[config.mk]
export PLATFORM = asap7
export DESIGN_NAME = clock24_disp_scan_flat
export DESIGN_NICKNAME = d
export VERILOG_FILES = /design/src/rtl/clock24_disp_if.sv /design/src/rtl/clock24_disp_scan.sv /design/src/flat_wrapper.sv
export SDC_FILE = /design/constraint.sdc
export NUM_CORES = 1
export LEC_CHECK = 0
export ABC_AREA = 1
export BUFFER_PORTS_ARGS = -buffer_cell BUFx2_ASAP7_75t_R
export CORE_MARGIN = 1.2
export CORE_UTILIZATION = 56
export CORNER = TC
export CTS_CLUSTER_DIAMETER = 30
export CTS_CLUSTER_SIZE = 40
export DETAILED_ROUTE_END_ITERATION = 16
export PLACE_DENSITY = 0.78
export SLEW_MARGIN = 30
export SYNTH_ARGS = -nofsm -noshare
export SYNTH_HDL_FRONTEND = slang
export SYNTH_SLANG_ARGS = --single-unit
[constraint.sdc]
# times in ps, capacitances in fF
create_clock -name clk -period 488 [get_ports clk]
set_clock_uncertainty 20 [all_clocks]
set_input_delay 48.8 -clock clk [delete_from_list [all_inputs] [get_ports clk]]
set_output_delay 48.8 -clock clk [all_outputs]
set_load 10 [all_outputs]
[src/rtl/clock24_disp_if.sv]
// Digit bus from the BCD clock counter plus the multiplexed 7-segment drive lines.
interface clock24_disp_if;
    logic [3:0] min1;
    logic [2:0] min10;
    logic [3:0] hour1;
    logic [1:0] hour10;
    logic [3:0] an;
    logic [6:0] seg;
    logic       dp;

    modport master (
        output min1, min10, hour1, hour10,
        input  an, seg, dp
    );

    modport slave (
        input  min1, min10, hour1, hour10,
        output an, seg, dp
    );
endinterface

[src/rtl/clock24_disp_scan.sv]
// Four-digit common-anode scan driver for HH:MM. The digits are snapshotted once per frame.
// It also provides guard cycles, leading-zero blanking, a dash for bad digits and a blinking colon.
module clock24_disp_scan #(
    parameter int SCAN_DIV  = 1000,
    parameter int GUARD     = 2,
    parameter int BLINK_DIV = 25000,
    parameter bit LZB       = 1'b1
) (
    input  logic          clk,
    input  logic          reset,
    clock24_disp_if.slave bus
);
    localparam int CW = $clog2(SCAN_DIV);
    localparam int BW = (BLINK_DIV > 1) ? $clog2(BLINK_DIV) : 1;
    localparam logic [CW-1:0] CNT_LAST  = CW'(SCAN_DIV - 1);
    localparam logic [CW-1:0] GUARD_C   = CW'(GUARD);
    localparam logic [BW-1:0] BLINK_LAST = BW'(BLINK_DIV - 1);

    logic [CW-1:0]     cnt_q, cnt_d;
    logic [1:0]        sel_q, sel_d;
    logic [3:0][3:0]   snap_q, snap_d;
    logic [BW-1:0]     blink_q, blink_d;
    logic              phase_q, phase_d;
    logic [3:0]        an_q, an_d;
    logic [6:0]        seg_q, seg_d;
    logic              dp_q, dp_d;

    logic [3:0]        an_onehot_n;
    logic [3:0]        digit;
    logic              guard;

    function automatic logic [6:0] seg_decode(input logic [3:0] d);
        case (d)
            4'd0:    seg_decode = 7'h40;
            4'd1:    seg_decode = 7'h79;
            4'd2:    seg_decode = 7'h24;
            4'd3:    seg_decode = 7'h30;
            4'd4:    seg_decode = 7'h19;
            4'd5:    seg_decode = 7'h12;
            4'd6:    seg_decode = 7'h02;
            4'd7:    seg_decode = 7'h78;
            4'd8:    seg_decode = 7'h00;
            4'd9:    seg_decode = 7'h10;
            default: seg_decode = 7'h3F;
        endcase
    endfunction

    // Active-low anode pattern for the selected slot.
    generate
        for (genvar gi = 0; gi < 4; gi++) begin : g_anode
            assign an_onehot_n[gi] = (sel_q != 2'(gi));
        end
    endgenerate

    assign digit = snap_q[sel_q];
    assign guard = (cnt_q < GUARD_C);

    always_comb begin
        cnt_d   = cnt_q + 1'b1;
        sel_d   = sel_q;
        snap_d  = snap_q;
        blink_d = blink_q + 1'b1;
        phase_d = phase_q;
        an_d    = 4'b1111;
        seg_d   = 7'h7F;
        dp_d    = 1'b1;

        if (cnt_q == CNT_LAST) begin
            cnt_d = '0;
            sel_d = sel_q + 2'd1;
            if (sel_q == 2'd3) begin
                snap_d[0] = bus.min1;
                snap_d[1] = {1'b0, bus.min10};
                snap_d[2] = bus.hour1;
                snap_d[3] = {2'b00, bus.hour10};
            end
        end

        if (blink_q == BLINK_LAST) begin
            blink_d = '0;
            phase_d = ~phase_q;
        end

        if (!guard) begin
            if (!(LZB && (sel_q == 2'd3) && (digit == 4'd0))) begin
                an_d  = an_onehot_n;
                seg_d = seg_decode(digit);
            end
            if ((sel_q == 2'd2) && phase_q) begin
                dp_d = 1'b0;
            end
        end
    end

    always_ff @(posedge clk) begin
        if (reset) begin
            cnt_q   <= '0;
            sel_q   <= '0;
            snap_q  <= '0;
            blink_q <= '0;
            phase_q <= 1'b1;
            an_q    <= 4'b1111;
            seg_q   <= 7'h7F;
            dp_q    <= 1'b1;
        end else begin
            cnt_q   <= cnt_d;
            sel_q   <= sel_d;
            snap_q  <= snap_d;
            blink_q <= blink_d;
            phase_q <= phase_d;
            an_q    <= an_d;
            seg_q   <= seg_d;
            dp_q    <= dp_d;
        end
    end

    assign bus.an  = an_q;
    assign bus.seg = seg_q;
    assign bus.dp  = dp_q;
endmodule
[src/flat_wrapper.sv]
// flat-port wrapper written by rule: the top's interface ports become plain ports
module clock24_disp_scan_flat 
#(
    parameter int SCAN_DIV  = 1000,
    parameter int GUARD     = 2,
    parameter int BLINK_DIV = 25000,
    parameter bit LZB       = 1'b1
)
  (clk, reset, bus_min1, bus_min10, bus_hour1, bus_hour10, bus_an, bus_seg, bus_dp);
  clock24_disp_if bus_i ();
  input  logic clk;
  input  logic reset;
  input wire logic [$bits(bus_i.min1)-1:0] bus_min1;
  input wire logic [$bits(bus_i.min10)-1:0] bus_min10;
  input wire logic [$bits(bus_i.hour1)-1:0] bus_hour1;
  input wire logic [$bits(bus_i.hour10)-1:0] bus_hour10;
  output wire logic [$bits(bus_i.an)-1:0] bus_an;
  output wire logic [$bits(bus_i.seg)-1:0] bus_seg;
  output wire logic [$bits(bus_i.dp)-1:0] bus_dp;
  assign bus_i.min1 = bus_min1;
  assign bus_i.min10 = bus_min10;
  assign bus_i.hour1 = bus_hour1;
  assign bus_i.hour10 = bus_hour10;
  assign bus_an = bus_i.an;
  assign bus_seg = bus_i.seg;
  assign bus_dp = bus_i.dp;
  clock24_disp_scan #(.SCAN_DIV(SCAN_DIV), .GUARD(GUARD), .BLINK_DIV(BLINK_DIV), .LZB(LZB)) u_core (.clk(clk), .reset(reset), .bus(bus_i));
endmodule
==> results of run 1 <==
[synthesized netlist by cell type (6+ instances only)]
| cell type | number |
|---|---|
| OAI21x1 | 8 |
| AND2x2 | 14 |
| INVx1 | 66 |
| AOI21x1 | 23 |
| NAND3x1 | 6 |
| AO21x1 | 18 |
| NAND2x1 | 31 |
| AND3x1 | 17 |
| NOR2x1 | 29 |
| BUFx2 | 6 |
| DFFHQNx1 | 53 |
| OR3x1 | 21 |
[layer usage]
layer / wire length (um) / global-route usage (%) / up-vias
M5: 19 / 2.12 / 0
M7: 0 / 0 / -
M3: 240 / 10.9 / 67
M4: 30 / 1.87 / 15
M1: - / - / 1073
M2: 234 / 14.6 / 1248
M6: 0 / 0 / 0
[through the flow]
| stage | cells | utilization (%) | instance area (um^2) | hold WS, ps | total power, mW |
|---|---|---|---|---|---|
| after floorplan | 322 | - | 38.2 | 42.8 | 0.151 |
| after global placement | 398 | 61.7 | 41.0 | 45.5 | 0.155 |
| after detailed placement | 398 | 61.7 | 41.0 | 45.7 | 0.155 |
| after CTS | 417 | 63.9 | 42.5 | 7.38 | 0.208 |
| after global routing | 417 | 63.9 | 42.5 | 8.66 | 0.212 |
| final | 417 | 63.9 | 42.5 | 7.54 | 0.207 |
[cell type report]
cell class | instances | share of cell area, %
multi-input combinational | 192 | 44.6
timing repair buffer | 39 | 6.69
sequential | 53 | 36.4
clock buffer | 6 | 1.34
inverter | 67 | 6.93
tap | 60 | 4.12
[cells by family (layout without fill, tap and decap cells)]
group / after synthesis / count (layout) / share of synthesized area, %
XOR/XNOR: 4 / 4 / 1.68
AND/OR/NAND/NOR: 133 / 133 / 32.7
flip-flops: 53 / 53 / 40.5
buffers and inverters: 77 / 112 / 9.92
AO/OA/AOI/OAI: 55 / 55 / 15.3
[path summary, 6_finish.rpt]
path,from,endpoint,slack (ps),cells past startpoint
worst max-delay path,u_core.sel_q[0],u_core.bus.seg[5],85,5
worst min-delay path,reset,u_core.snap_q[3],8,2
worst max register to register,u_core.sel_q[0],u_core.bus.seg[5],85,5
worst min register to register,u_core.cnt_q[0],u_core.cnt_q[0],44,1
[flip-flops by register name (all words and copies together), names as in the netlist]
name,count
u_core.blink_q,15
u_core.bus.an,4
u_core.cnt_q,10
u_core.bus.seg,7
u_core.sel_q,2
u_core.bus.dp,1
u_core.phase_q,1
u_core.snap_q,13
[power groups by stage]
stage / combinational (mW) / clock (mW) / sequential (mW)
final: 0.0192 / 0.0564 / 0.132
after global routing: 0.0202 / 0.0606 / 0.132
after CTS: 0.0193 / 0.0574 / 0.132
after detailed placement: 0.0176 / 0 / 0.138
after global placement: 0.0175 / 0 / 0.137
after floorplan: 0.0138 / 0 / 0.137
==> results.json, run 1 <==
{
  "insertion_delay_ps": 58,
  "relSlewSlack_pct": 60.6,
  "drt_iter0_drc": 70,
  "worst_setup_path_end_kind": "flop",
  "io_buffers": 26,
  "die_w_um": 10.7,
  "p_sw_uw": 50.7,
  "dieArea_um2": 114,
  "via_per_inst": 5.76,
  "drv_cap": 0,
  "yosys_warnings": 1,
  "routed_wl_um": 525,
  "cts_repair_resize_count": 0,
  "drcViolationCount": 0,
  "p_sw_share_pct": 24.5,
  "worstPathMaxFanout": 15,
  "worst_slack_ps": 85.2,
  "final_cell_mix": "INVx1, DFFHQNx1, BUFx2",
  "rows": 30,
  "startpoint_type": "flop",
  "arrival_ps": 424,
  "io_pins": 27,
  "clock_path_buffers": 2,
  "diodes": 0,
  "start_util_pct": 57.5,
  "cts_setup_buffers": 0,
  "hold_class": "in2reg",
  "p_clk_share_pct": 27.2,
  "grt_pass1_vias": 2287,
  "layout_min_cycle_time_ps": 403,
  "dp_hpwl_um": 396,
  "leakagePower_nw": 37.3,
  "htree_levels": 2,
  "syn-cell-area_um2": 38.2,
  "core_um2": 66.5,
  "critPathMaxStageDelay_ps": 106,
  "synthToLayoutAreaGrowth_pct": 11.3,
  "routedWlPerCell_um": 1.26,
  "drive_gt1_share_pct": 21.3,
  "final_antenna_net_count": 0,
  "setup_viol": 0,
  "synth_seq_cells": 53,
  "grt.total_usage_pct": 6.02,
  "cts_sinks": 53,
  "grt_max_degree": 18,
  "period_share_pct": 82.5,
  "syn_area_per_cell_um2": 0.119,
  "crit_type": "reg2reg",
  "first_pass_iters": 2,
  "cts_tree": "built",
  "p_comb_share_pct": 9.3,
  "synth_top_area_share_pct": 40.5,
  "yosys-top-cells-area": "DFFHQNx1, INVx1, NAND2x1",
  "crit_chain": "NOR2x1 > INVx1 > OAI21x1 > NOR2x2 > NAND2x1",
  "gp_congestion": 0.548,
  "crit_required_ps": 509,
  "irDropWorstVdd_mv": 1.31,
  "slew_viol_final": 0,
  "cts_hold_buffers": 13,
  "yosysTopAreaCell": "DFFHQNx1",
  "final-hold-violation-count": 0,
  "die_h_um": 10.7,
  "cts_buffers": 5,
  "p_seq_share_pct": 63.5,
  "fmax_mhz": 2480,
  "clockRootBuffer": "BUFx2",
  "seq_area_frac_synth_pct": 40.5,
  "fillCellCount": 369,
  "status": "complete, no violations",
  "tightest_slew_ps": 126,
  "rsz0062_at_grt": "false",
  "pre_cts_ws_ps": 96.6,
  "multi_input_area_um2": 19.0,
  "synth_ff_type": "DFFHQNx1",
  "mostFrequentLayoutCell": "INVx1",
  "synth_nets": 337,
  "synthArstFlopShare_pct": 0,
  "power.internal_uw": 156,
  "cts.clk_slew.worst_paths_ps": 46,
  "seq_area_um2": 15.5,
  "cp_top_family": "simple AND/OR/NAND/NOR gates",
  "fin_tns_setup_ps": 0,
  "cellPowerDensity_nw_per_um2": 4870,
  "ys_types": 25,
  "slowest_stage": "DFFHQNx1",
  "grt_pass1_wl_um": 926,
  "overflow": 0,
  "vias": 2403,
  "path_buf_inv": 1,
  "fin_nets": 373,
  "synth_cells": 322
}
Note: power is estimated with default switching activity, not from simulation.
==> inputs of run 2 (changes only) <==
--- a/config.mk
+++ b/config.mk
@@ -5,15 +5,15 @@
 export SDC_FILE = /design/constraint.sdc
 export NUM_CORES = 1
 export LEC_CHECK = 0
-export ABC_AREA = 1
+export ABC_AREA = 0
 export BUFFER_PORTS_ARGS = -buffer_cell BUFx2_ASAP7_75t_R
 export CORE_MARGIN = 1.2
-export CORE_UTILIZATION = 56
+export CORE_UTILIZATION = 53
 export CORNER = TC
 export CTS_CLUSTER_DIAMETER = 30
 export CTS_CLUSTER_SIZE = 40
 export DETAILED_ROUTE_END_ITERATION = 16
-export PLACE_DENSITY = 0.78
+export PLACE_DENSITY = 0.77
 export SLEW_MARGIN = 30
 export SYNTH_ARGS = -nofsm -noshare
 export SYNTH_HDL_FRONTEND = slang
==> constraint.sdc (replaced) <==
# times in ps, capacitances in fF
create_clock -name clk -period 337 [get_ports clk]
set_clock_uncertainty 20 [all_clocks]
set_input_delay 33.7 -clock clk [delete_from_list [all_inputs] [get_ports clk]]
set_output_delay 33.7 -clock clk [all_outputs]
set_load 10 [all_outputs]
==> run 2 against run 1 <==
  * Wire length is 0.57% higher
  * Final cell count shrank 8.9%
  * Worst hold slack better by 5.7 ps
  * Highest routed layer unchanged
==> results.json, run 2 <==
{
  "yosys-top-cells-area": "DFFHQNx1, NAND2x1, OA211x2",
  "place_area_um2": 38.6,
  "largest_reg_flops": 15,
  "dr_wl_m4_um": 37,
  "mostFrequentLayoutCell": "BUFx2",
  "dp_hpwl_um": 370,
  "pre_cts_ws_ps": 28.0,
  "io_pins": 27,
  "cts_tree": "built",
  "wl_m2_um": 227,
  "dieArea_um2": 111,
  "diodes": 0,
  "seq_area_frac_synth_pct": 44.2,
  "synth_ff_type": "DFFHQNx1",
  "yosys_warnings": 1,
  "utilization_pct": 66.0,
  "final_cell_mix": "BUFx2, DFFHQNx1, NAND2x1",
  "clockRootBuffer": "BUFx2",
  "drcViolationCount": 0,
  "place_inst": 345,
  "via_per_inst": 6.29,
  "top_register": "u_core.blink_q",
  "synth_seq_cells": 53,
  "routedWlPerCell_um": 1.39,
  "m3_length_um": 248,
  "tightest_slew_ps": 86.5,
  "slowest_stage": "DFFHQNx1",
  "dr.max_layer_used": "M5",
  "yosysTopAreaCell": "DFFHQNx1",
  "arrival_ps": 344,
  "hold_class": "in2reg",
  "grt_max_degree": 28,
  "worstPathMaxFanout": 27,
  "drt_iter0_drc": 54,
  "io_buffers": 26,
  "worst_slack_ps": 20.4,
  "final_antenna_net_count": 0,
  "cellPowerDensity_nw_per_um2": 8090,
  "routed_wl_um": 528,
  "fillCellCount": 321,
  "crit_chain": "OR3x1 > OR5x1 > OR3x1 > BUFx6f > NAND2x1 > OA211x2",
  "fin_nets": 337,
  "cts.clk_slew.worst_paths_ps": 46,
  "p_total_uw": 336,
  "leakagePower_nw": 39.9,
  "path_buf_inv": 1,
  "synth_top_area_share_pct": 44.2,
  "top_regs": "u_core.blink_q x15, u_core.snap_q x13, u_core.cnt_q x10",
  "crit_type": "reg2reg",
  "synthArstFlopShare_pct": 0,
  "grt.total_usage_pct": 6.17,
  "period_share_pct": 94.0,
  "setup_viol": 0,
  "gp_congestion": 0.551,
  "overflow": 0,
  "cts_repair_resize_count": 0,
  "htree_levels": 2,
  "start_util_pct": 55.5,
  "cts_buffers": 5,
  "hold_slack_ps": 13.2,
  "synth_cells": 260,
  "rsz0062_at_grt": "false",
  "cts_setup_buffers": 0,
  "irDropWorstVdd_mv": 2.16,
  "fmax_mhz": 3160,
  "final-hold-violation-count": 0,
  "yosysMostFrequentCell": "DFFHQNx1",
  "syn_area_per_cell_um2": 0.134,
  "crit_top_cell": "OR3x1",
  "yosys-top-cells-count": "DFFHQNx1, NAND2x1, INVx1, AND3x1, OA211x2",
  "worst_setup_path_end_kind": "flop",
  "design_area_um2": 41.6,
  "drive_gt1_share_pct": 39.8,
  "slew_viol_final": 0,
  "die_h_um": 10.5,
  "status": "complete, no violations",
  "first_pass_iters": 2,
  "insertion_delay_ps": 58,
  "syn-cell-area_um2": 34.9,
  "cts_sinks": 53,
  "relSlewSlack_pct": 73.0,
  "vias": 2389,
  "drv_cap": 0,
  "crit_required_ps": 364,
  "clock_path_buffers": 2,
  "rows": 29,
  "grt_pass1_wl_um": 917,
  "grt_pass1_vias": 2175,
  "critPathMaxStageDelay_ps": 70,
  "ys_types": 29,
  "layout_min_cycle_time_ps": 317,
  "synth_nets": 275,
  "cts_hold_buffers": 28,
  "fin_tns_setup_ps": 0,
  "rrSetupSlack_ps": 20,
  "cp_top_family": "simple AND/OR/NAND/NOR gates",
  "fin_cells": 380,
  "die_w_um": 10.5,
  "core_um2": 63.0,
  "startpoint_type": "flop",
  "synthToLayoutAreaGrowth_pct": 18.9
}
run 2: cell families (layout without fill, tap and decap cells):
kind of cell | after synthesis | count (layout) | share of synthesized area (%)
simple gates | 117 | 117 | 30.6
buf+inv | 38 | 100 | 6.26
xor+xnor | 9 | 9 | 4.17
flops | 53 | 53 | 44.2
compound gates | 43 | 43 | 14.8
run 2: final cells by class:
class	count	area [um^2]	area share, %
Tap cell	58	1.69	4.07
Timing Repair Buffer	65	4.96	11.9
Sequential cell	53	15.5	37.2
Inverter	28	1.22	2.95
Clock buffer	7	0.919	2.21
Multi-Input combinational cell	169	17.3	41.6
run 2: path summary, 6_finish.rpt:
kind / from / endpoint / depth (start not counted)
setup / recovery: u_core.cnt_q[7] / u_core.snap_q[9] / 6
hold reg to reg: u_core.phase_q / u_core.bus.dp / 1
setup reg to reg: u_core.cnt_q[7] / u_core.snap_q[9] / 6
hold / removal: bus_hour1[1] / u_core.snap_q[9] / 4
run 2: power breakdown:
| part | switching [mW] | internal (mW) | total, mW |
|---|---|---|---|
| Combinational | 0.0208 | 0.0179 | 0.0387 |
| Sequential | 0.00179 | 0.190 | 0.192 |
| Clock | 0.0558 | 0.0500 | 0.106 |
run 2: layer usage:
metal  global-route usage, %  up-vias
M2                      14.6     1259
M6                         0        0
M4                      1.86       16
M7                         0        -
M5                      2.12        0
M1                         -     1011
M3                      11.5      103
run 2: worst min-delay path, cell delays in order:
cell and delay [ps]:
BUFx2 15, BUFx2 17, BUFx2 17, OA211x2 29
